`src/rtl/mem_pkg.sv`:
```
// Shared types and defaults for the main-memory arbiter and its round-robin picker.
package mem_pkg;
   localparam int MEM_ADDR_BITS    = 32;
   localparam int MEM_LINE_BITS    = 128;
   localparam int MEM_LATENCY_DFLT = 5;

   typedef enum logic {OWNER_IC = 1'b0, OWNER_DC = 1'b1} arb_owner_e;

   typedef enum logic [1:0] {IDLE, ISSUE, WAIT, RESP} arb_state_e;

   // Request latch; sized to the package-wide widths that the arbiter ports default to.
   typedef struct packed {
      logic                     write;
      logic [MEM_ADDR_BITS-1:0] addr;
      logic [MEM_LINE_BITS-1:0] wdata;
   } mem_req_t;
endpackage

```
`src/rtl/rr_pick2.sv`:
```
// Combinational 2-way round-robin picker; grant bit index equals the arb_owner_e encoding.
module rr_pick2
   import mem_pkg::*;
(
   input  logic [1:0] req,
   input  arb_owner_e last_grant,
   output logic [1:0] grant
);
   always_comb begin
      grant = 2'b00;
      unique case (req)
         2'b01:   grant = 2'b01;
         2'b10:   grant = 2'b10;
         2'b11:   grant = (last_grant == OWNER_IC) ? 2'b10 : 2'b01;
         default: grant = 2'b00;
      endcase
   end
endmodule

```
`src/rtl/mem_arbiter.sv`:
```
// Shares one fixed-latency memory port between icache refills and dcache refill/writeback,
// one transaction at a time, granted round-robin.
module mem_arbiter
   import mem_pkg::*;
#(
   parameter int ADDR_BITS   = MEM_ADDR_BITS,
   parameter int LINE_BITS   = MEM_LINE_BITS,
   parameter int MEM_LATENCY = MEM_LATENCY_DFLT
) (
   input  logic                 clk,
   input  logic                 rst_n,
   input  logic                 ic_req_valid,
   input  logic [ADDR_BITS-1:0] ic_req_addr,
   output logic                 ic_req_ready,
   output logic                 ic_resp_valid,
   output logic [LINE_BITS-1:0] ic_resp_data,
   input  logic                 dc_req_valid,
   input  logic                 dc_req_write,
   input  logic [ADDR_BITS-1:0] dc_req_addr,
   input  logic [LINE_BITS-1:0] dc_req_wdata,
   output logic                 dc_req_ready,
   output logic                 dc_resp_valid,
   output logic [LINE_BITS-1:0] dc_resp_data,
   output logic                 mem_req_valid,
   output logic                 mem_req_write,
   output logic [ADDR_BITS-1:0] mem_req_addr,
   output logic [LINE_BITS-1:0] mem_req_wdata,
   input  logic [LINE_BITS-1:0] mem_rdata
);
   localparam int CNT_W = $clog2(MEM_LATENCY + 1);

   arb_state_e           state, state_nxt;
   arb_owner_e           owner, last_grant;
   mem_req_t             req_q;
   logic [CNT_W-1:0]     cnt;
   logic [LINE_BITS-1:0] resp_q;
   logic [1:0]           grant;

   rr_pick2 u_pick (
      .req        ({dc_req_valid, ic_req_valid}),
      .last_grant (last_grant),
      .grant      (grant)
   );

   always_comb begin
      state_nxt    = state;
      ic_req_ready = 1'b0;
      dc_req_ready = 1'b0;
      case (state)
         IDLE: begin
            ic_req_ready = grant[0];
            dc_req_ready = grant[1];
            if (|grant) state_nxt = ISSUE;
         end
         ISSUE:   state_nxt = WAIT;
         WAIT:    if (cnt == '0) state_nxt = RESP;
         RESP:    state_nxt = IDLE;
         default: state_nxt = IDLE;
      endcase
   end

   always_ff @(posedge clk or negedge rst_n) begin
      if (!rst_n) begin
         state      <= IDLE;
         owner      <= OWNER_IC;
         last_grant <= OWNER_IC;
         req_q      <= '0;
         cnt        <= '0;
         resp_q     <= '0;
      end else begin
         state <= state_nxt;
         case (state)
            IDLE: begin
               if (grant[1]) begin
                  owner       <= OWNER_DC;
                  req_q.write <= dc_req_write;
                  req_q.addr  <= dc_req_addr;
                  req_q.wdata <= dc_req_wdata;
               end else if (grant[0]) begin
                  owner       <= OWNER_IC;
                  req_q.write <= 1'b0;
                  req_q.addr  <= ic_req_addr;
                  req_q.wdata <= '0;
               end
            end
            ISSUE: cnt <= CNT_W'(MEM_LATENCY - 1);
            WAIT: begin
               // Writes report zero data back to the dcache.
               if (cnt == '0) resp_q <= req_q.write ? '0 : mem_rdata;
               else           cnt    <= cnt - 1'b1;
            end
            RESP:    last_grant <= owner;
            default: ;
         endcase
      end
   end

   assign mem_req_valid = (state == ISSUE);
   assign mem_req_write = req_q.write;
   assign mem_req_addr  = req_q.addr;
   assign mem_req_wdata = req_q.wdata;

   assign ic_resp_valid = (state == RESP) && (owner == OWNER_IC);
   assign dc_resp_valid = (state == RESP) && (owner == OWNER_DC);
   assign ic_resp_data  = ic_resp_valid ? resp_q : '0;
   assign dc_resp_data  = dc_resp_valid ? resp_q : '0;
endmodule

```
`config.mk`:
```
export PLATFORM = ihp-sg13g2
export DESIGN_NAME = mem_arbiter
export DESIGN_NICKNAME = d
export VERILOG_FILES = /design/src/rtl/mem_pkg.sv /design/src/rtl/rr_pick2.sv /design/src/rtl/mem_arbiter.sv
export SDC_FILE = /design/constraint.sdc
export NUM_CORES = 1
export LEC_CHECK = 0
export BUFFER_PORTS_ARGS = -buffer_cell sg13g2_buf_2
export CORE_UTILIZATION = 28
export DETAILED_ROUTE_END_ITERATION = 16
export GPL_ROUTABILITY_DRIVEN = 0
export PLACE_DENSITY = 0.6
export SYNTH_ARGS = -nofsm -noshare
export SYNTH_HDL_FRONTEND = slang
export SYNTH_SLANG_ARGS = --single-unit
```
`constraint.sdc`:
```
create_clock -name clk -period 1.4 [get_ports clk]
set_input_delay 0.21 -clock clk [delete_from_list [all_inputs] [get_ports clk]]
set_output_delay 0.21 -clock clk [all_outputs]
set_load 0.02 [all_outputs]
```
==> results of run 1 <==
==> worst max-delay path by stage <==
stage	endpoint	slack (ns)	cells after the start
CTS	ic_resp_data[4]	-0.06	7
finish	ic_resp_data[55]	0.005	7
floorplan	resp_q[118]	0.32	6
global route	ic_resp_data[55]	-0.15	7
global placement	dc_req_ready	0.05	5
detailed placement	mem_req_wdata[105]	-0.35	8
==> cell usage in the layout (no fill, tap or decap), drive strengths merged <==
master  Yosys  final
a22oi       1      1
nor2        5      5
mux2      128    128
nand2       3      3
nor4        1      1
nand4     129    129
or2         3      3
dfrbpq    296    296
buf       153   1153
nor2b     128    128
and2      292    292
nand2b      2      2
a221oi     32     32
o21ai     167    167
inv       137    137
a21oi      65     65
nand3       2      2
a21o        1      1
nor3        1      1
==> synth_stat cells <==
cell	n	area (um^2)
sg13g2_a21o_1	1	12.7
sg13g2_a21oi_1	65	590
sg13g2_a221oi_1	32	464
sg13g2_a22oi_1	1	10.8
sg13g2_and2_1	292	2650
sg13g2_buf_1	92	668
sg13g2_buf_2	46	417
sg13g2_buf_4	3	43.5
sg13g2_buf_8	12	283
sg13g2_dfrbpq_1	296	14500
sg13g2_inv_1	137	746
sg13g2_mux2_1	128	2320
sg13g2_nand2_1	3	21.8
sg13g2_nand2b_1	1	9.07
sg13g2_nand2b_2	1	14.5
sg13g2_nand3_1	2	18.1
sg13g2_nand4_1	129	1400
sg13g2_nor2_1	5	36.3
sg13g2_nor2b_1	128	1160
sg13g2_nor3_1	1	9.07
sg13g2_nor4_2	1	21.8
sg13g2_o21ai_1	167	1520
sg13g2_or2_1	3	27.2
==> metal layers <==
layer / up-vias / track usage (%)
Metal4: 26 / 0.152
Metal3: 472 / 17.0
Metal2: 7227 / 20.5
Metal1: 7446 / -
Metal5: - / 0.0723
==> state kept, by name, indices dropped and copies added (netlist names) <==
register,cells
cnt,3
last_grant,1
mem_req_addr,32
mem_req_wdata,128
mem_req_write,1
owner,1
resp_q,128
state,2
==> stage by stage <==
step	hold slack, ns	cell area [um^2]
floorplan	0.292	26900
global placement	0.276	35400
detailed placement	0.275	35500
CTS	0.0344	39000
global route	0.0449	41200
finish	0.101	41200
==> power groups by stage <==
| stage | clock, W | combinational (W) | sequential [W] |
|---|---|---|---|
| detailed placement | 0 | 0.0120 | 0.0186 |
| CTS | 0.00781 | 0.0128 | 0.0185 |
| global route | 0.00812 | 0.0151 | 0.0189 |
| global placement | 0 | 0.0118 | 0.0185 |
| finish | 0.00773 | 0.0141 | 0.0186 |
| floorplan | 0 | 0.00611 | 0.0187 |
==> worst register-to-register path, delay by kind of cell, from the launching register on <==
| family | cells | stage delay (ns) |
|---|---|---|
| buffers and inverters | 5 | 0.61 |
| and+or+nand+nor | 2 | 0.24 |
| DFF | 1 | 0.19 |
| muxes | 1 | 0.17 |
==> cell families after synthesis <==
logic type             share of synthesized area [%]
multiplexers                                    8.62
buffers and inverters                           8.01
AND/OR/NAND/NOR                                 19.9
AO/OA/AOI/OAI                                   9.62
flip-flops                                      53.8
==> cell type report <==
type / count / area (um^2) / area share [%]
Clock buffer: 49 / 2220 / 5.40
Inverter: 137 / 748 / 1.82
Multi-Input combinational cell: 960 / 10300 / 25.1
Sequential cell: 296 / 14500 / 35.2
Timing Repair Buffer: 1104 / 13400 / 32.5
==> timing repair <==
action                                  CTS  global route
hold buffers                              0             0
gates resized for setup                 140           182
setup buffers                            11            12
endpoints found under the setup margin  301           331
pin swaps                                 9             7
==> flow_summary_export.csv, run 1 <==
group,metric,value,unit
placement,place.detailed.instances,2477,
synthesis,synth.yosys.warnings,1,
finish,final_util,43.4,%
grt,first_global_vias,15600,
detailed_routing,wire_length_on_metal3,46.5,mm
pwr,p_int,0.0288,W
detailed_routing,route.layer.metal2.wl,43.5,mm
detailed_routing,drt_first_pass_iters,4,
finish,antenna-diode-count,0,
pwr,cellPowerDensity,982,mW/mm^2
detailed_routing,route.final.wire_length,93.9,mm
synthesis,syn_avg_cell_area,17.4,um^2
sta,drv_fanout,0,
setup_path,cp_cell_sequence,"nand2_2 > nor2_2 > buf_8 > buf_16 > buf_1 > and2_1 > buf_2",
finish,design.final.nets,2870,
finish,non_filler_instance_count_after_layout,2546,
pwr,ir_drop,19200,uV
sta,rsz_0062_raised_after_global_routing,"true",
synthesis,post_synth_instance_area,0.0269,mm^2
job,maxCapViolCount,0,
worst_hold_path,timing.hold.worst.class,"in -> reg",
setup_path,worstPathRequired,1.19,ns
worst_hold_path,hold_path_depth,3,
setup_path,critical_path.n_buffers_inverters,4,
floorplan,area_of_the_core,0.0948,mm^2
detailed_routing,dr_wl_metal4,3.63,mm
floorplan,start_util,28.4,%
setup_path,slowest_stage,"sg13g2_dfrbpq_2",
sta,timing.final.max_slew_violations,0,
floorplan,die_y,345,um
setup_path,end_kind,"primary output",
setup_path,worst-setup-path-type,"reg -> out",
setup_path,timing_startpoint_of_the_critical_path,"state[1]",
setup_path,crit-reg2reg-capture,"resp_q[95]",
detailed_routing,antenna_left,0,
synthesis,post_synth_inst_count,1546,
cts,cts_buffer_depth,3,
sta,period_utilisation_layout,99.7,%
pwr,switching_part_of_the_total_power,28.8,%
setup_path,worst_path_dominant_cell_family,"buffers and inverters",
floorplan,die_x,345,um
cts,tritoncts.num_buffers,46,
detailed_routing,drc,0,
detailed_routing,routed_via_density,5.96,
cts,cts_htree_levels,3,
placement,numPortBuffers,746,
sta,relative_slew_slack,90.8,%
synthesis,yosys.cell_types.count,23,
grt,grt_start_max_net_pins,9,
setup_path,cp_data_arrival_time,1.19,ns
setup_path,crit_path_start_kind,"register",
placement,dp_worst_setup_slack,-0.354,ns
setup_path,reg2reg_setup_slack,0.08,ns
setup_path,r2r_path_start,"state[1]",
sta,timing.fmax,717,MHz
grt,grt.overflow.total,0,
placement,detailedPlacementHpwl,74.9,mm
pwr,power.leakage,3780,nW
cts,worst_setup_hold_path_clk_slew,0.02,ns
synthesis,synth_seq_area_share,53.8,%
cts,clkLatencyLatePin,0.28,ns
sta,worst_clock_skew,0.00586,ns
worst_hold_path,min_from,"dc_req_wdata[34]",
finish,drive_gt1_share,38.9,%
floorplan,full_die_area,0.119,mm^2
sta,finalHoldViolCount,0,
sta,report.final.setup_viol,0,
detailed_routing,wire_per_inst,36.9,um
finish,layout-area-overhead-vs-synth,52.8,%
sta,finalWorstSetupSlack,0.00471,ns
synthesis,ys_seq_elements,296,
detailed_routing,routed-via-count,15200,
cts,tritoncts,"done",
grt,track_usage,9.37,%
setup_path,crit_path_max_incr_delay,0.19,ns
finish,filler_cell_count,5520,
floorplan,n_tap_cell,0,
setup_path,worst-path-max-fanout,7,
sta,tns_setup,0,ns
pwr,pwr-share-clk,19.1,%
pwr,power_frac_seq,46.0,%
grt,number_of_antenna_violations_at_the_first_check_in_global_routing,0,
sta,min_period,1.40,ns
detailed_routing,highest_layer,"Metal5",
sta,transition_time_of_the_tightest_slew_check_pin,0.232,ns
detailed_routing,drt_iter0_drc,863,
floorplan,top_level_pins,747,
cts,cts_sinks,296,
synthesis,mappedNetlistNets,1871,
pwr,comb_power_share,34.9,%
pwr,net-switching-power,0.0117,W
worst_hold_path,worst_hold_path.endpoint,"mem_req_wdata[34]",
floorplan,num_rows,81,
outcome,outcome,"complete, no violations",
grt,grt_first_pass_wirelength,126,mm
pwr,report.power.total,0.0404,W
cts,root_buffer,"sg13g2_buf_16",
setup_path,worstRegToRegCells,8,
(Power assumes the default switching activity.)
==> run 2, diff against run 1 <==
Clock period 1.4 ns to 1.7 ns, I/O delays scaled along.
==> run 2 against run 1 <==
Clock skew up 0.00065 ns. Routed wire length shrank 6.2%. Worst setup slack better by 0.13 ns. Flip-flop and latch count unchanged. Design area fell by 9.6%. Power is 23% lower. Die area unchanged. Non-clock buffer count down 49. Cell count down 1.8%. Sequential share of layout area is 3.7 points higher. Critical endpoint is now ic_resp_data[99].
==> flow_summary_export.csv, run 2 (same netlist as run 1, synthesis figures left out) <==
group,metric,value,unit
floorplan,top_level_pins,747,
sta,relative_slew_slack,86.5,%
cts,tritoncts,"done",
grt,grt_start_max_net_pins,9,
setup_path,cp_data_arrival_time,1.31,ns
detailed_routing,drt_first_pass_iters,5,
detailed_routing,wire_per_inst,35.3,um
grt,grt.overflow.total,0,
finish,filler_cell_count,5920,
job,maxCapViolCount,0,
outcome,outcome,"complete, no violations",
sta,report.final.setup_viol,0,
floorplan,die_y,345,um
sta,fin_worst_hold_slack,0.146,ns
finish,final_util,39.3,%
sta,rsz_0062_raised_after_global_routing,"true",
grt,track_usage,9.17,%
setup_path,end_kind,"primary output",
detailed_routing,antenna_left,0,
detailed_routing,drt_iter0_drc,745,
placement,dp_worst_setup_slack,0.213,ns
floorplan,start_util,28.4,%
cts,cts_hold_buffers,0,
cts,clkLatencyLatePin,0.28,ns
detailed_routing,drc,0,
finish,design.final.nets,2821,
setup_path,crit_path_start_kind,"register",
cts,worst_setup_hold_path_clk_slew,0.03,ns
cts,root_buffer,"sg13g2_buf_16",
detailed_routing,route.final.wire_length,88.1,mm
floorplan,num_rows,81,
sta,finalHoldViolCount,0,
sta,timing.final.max_slew_violations,0,
sta,worst_clock_skew,0.00651,ns
finish,layout-area-overhead-vs-synth,38.2,%
floorplan,full_die_area,0.119,mm^2
pwr,ir_drop,11900,uV
floorplan,n_tap_cell,0,
sta,drv_fanout,0,
grt,first_global_vias,15400,
finish,drive_gt1_share,35.4,%
finish,mostFrequentLayoutCell,"sg13g2_buf_2",
cts,cts_buffer_depth,3,
sta,period_utilisation_layout,92.3,%
cts,cts_htree_levels,3,
sta,timing.fmax,637,MHz
pwr,power.leakage,3860,nW
placement,numPortBuffers,746,
setup_path,worst-path-max-fanout,8,
floorplan,area_of_the_core,0.0948,mm^2
sta,transition_time_of_the_tightest_slew_check_pin,0.339,ns
pwr,cellPowerDensity,838,mW/mm^2
sta,finalWorstSetupSlack,0.131,ns
setup_path,worstPathRequired,1.44,ns
grt,number_of_antenna_violations_at_the_first_check_in_global_routing,0,
detailed_routing,routed-via-count,14400,
cts,tritoncts.num_buffers,46,
detailed_routing,routed_via_density,5.77,
placement,detailedPlacementHpwl,74.6,mm
worst_hold_path,timing.hold.worst.class,"in -> reg",
cts,cts_sinks,296,
finish,mostFrequentLayoutCells,"sg13g2_buf_2 (804), sg13g2_dfrbpq_1 (294), sg13g2_and2_1 (292)",
floorplan,die_x,345,um
setup_path,worst-setup-path-type,"reg -> out",
grt,grt_first_pass_wirelength,123,mm
sta,min_period,1.57,ns
## run 2: cell count changes in the layout (fill, tap and decap cells not counted)
| cell | previous run | this run |
|---|---|---|
| sg13g2_buf_16 | 72 | 49 |
| sg13g2_and2_1 | 275 | 292 |
| sg13g2_buf_1 | 190 | 227 |
| sg13g2_nor2_1 | 1 | 4 |
| sg13g2_and2_2 | 17 | 0 |
| sg13g2_buf_2 | 681 | 804 |
| sg13g2_buf_8 | 190 | 18 |
| sg13g2_nor2_2 | 4 | 1 |
| sg13g2_antennanp | 0 | 2 |
| sg13g2_inv_2 | 1 | 0 |
| sg13g2_buf_4 | 20 | 6 |
| sg13g2_inv_1 | 136 | 137 |
## run 2: layout make-up
| cell class | count | area (um^2) | area share (%) |
|---|---|---|---|
| Antenna cell | 2 | 10.9 | 0.0292 |
| Multi-Input combinational cell | 960 | 10300 | 27.7 |
| Timing Repair Buffer | 1055 | 9450 | 25.4 |
| Clock buffer | 49 | 2220 | 5.97 |
| Sequential cell | 296 | 14500 | 39.0 |
| Inverter | 137 | 746 | 2.00 |
## run 2: through the flow
step | power, W | TNS [ns] | cell area [um^2] | std cells
floorplan | 0.0204 | 0 | 26900 | 1546
global placement | 0.0247 | 0 | 34900 | 2441
detailed placement | 0.0249 | 0 | 35000 | 2447
CTS | 0.0313 | 0 | 37200 | 2496
global route | 0.0326 | -0.0934 | 37200 | 2497
finish | 0.0312 | 0 | 37200 | 2499
## run 2: routing by layer
| metal | up-vias | wire length [um] | track usage (%) |
|---|---|---|---|
| Metal1 | 7336 | - | - |
| Metal4 | 9 | 1580 | 0.110 |
| Metal3 | 266 | 45700 | 16.9 |
| Metal2 | 6797 | 40800 | 19.8 |
| Metal5 | - | 14 | 0 |
## run 2: path summary, 6_finish.rpt
kind,slack [ns],from,end,depth (start not counted)
min in group asynchronous,0.40,rst_n,resp_q[46],2
max in group asynchronous,0.65,rst_n,mem_req_addr[29],5
setup reg to reg,0.32,state[0],resp_q[125],6
hold reg to reg,0.29,mem_req_addr[0],mem_req_addr[0],2
setup / recovery,0.13,state[1],ic_resp_data[99],8
hold / removal,0.15,dc_req_wdata[70],mem_req_wdata[70],3
## run 2: what timing repair did
action | 4_1_cts | 5_1_grt
setup endpoints to repair | 100 | 69
resized for setup | 6 | 9
setup buffers | 0 | 1
## run 2: worst max-delay path, stage by stage, from the launching register on
cell	delay (ns)
sg13g2_dfrbpq_2	0.22
sg13g2_nand2_2	0.09
sg13g2_nor2_1	0.11
sg13g2_buf_8	0.11
sg13g2_buf_2	0.11
sg13g2_buf_2	0.09
sg13g2_buf_2	0.10
sg13g2_and2_1	0.10
sg13g2_buf_2	0.10
## run 2: where the power goes
| group | switching [W] | internal, W |
|---|---|---|
| registers | 0.00166 | 0.0137 |
| clock network | 0.00214 | 0.00419 |
| logic | 0.00530 | 0.00422 |
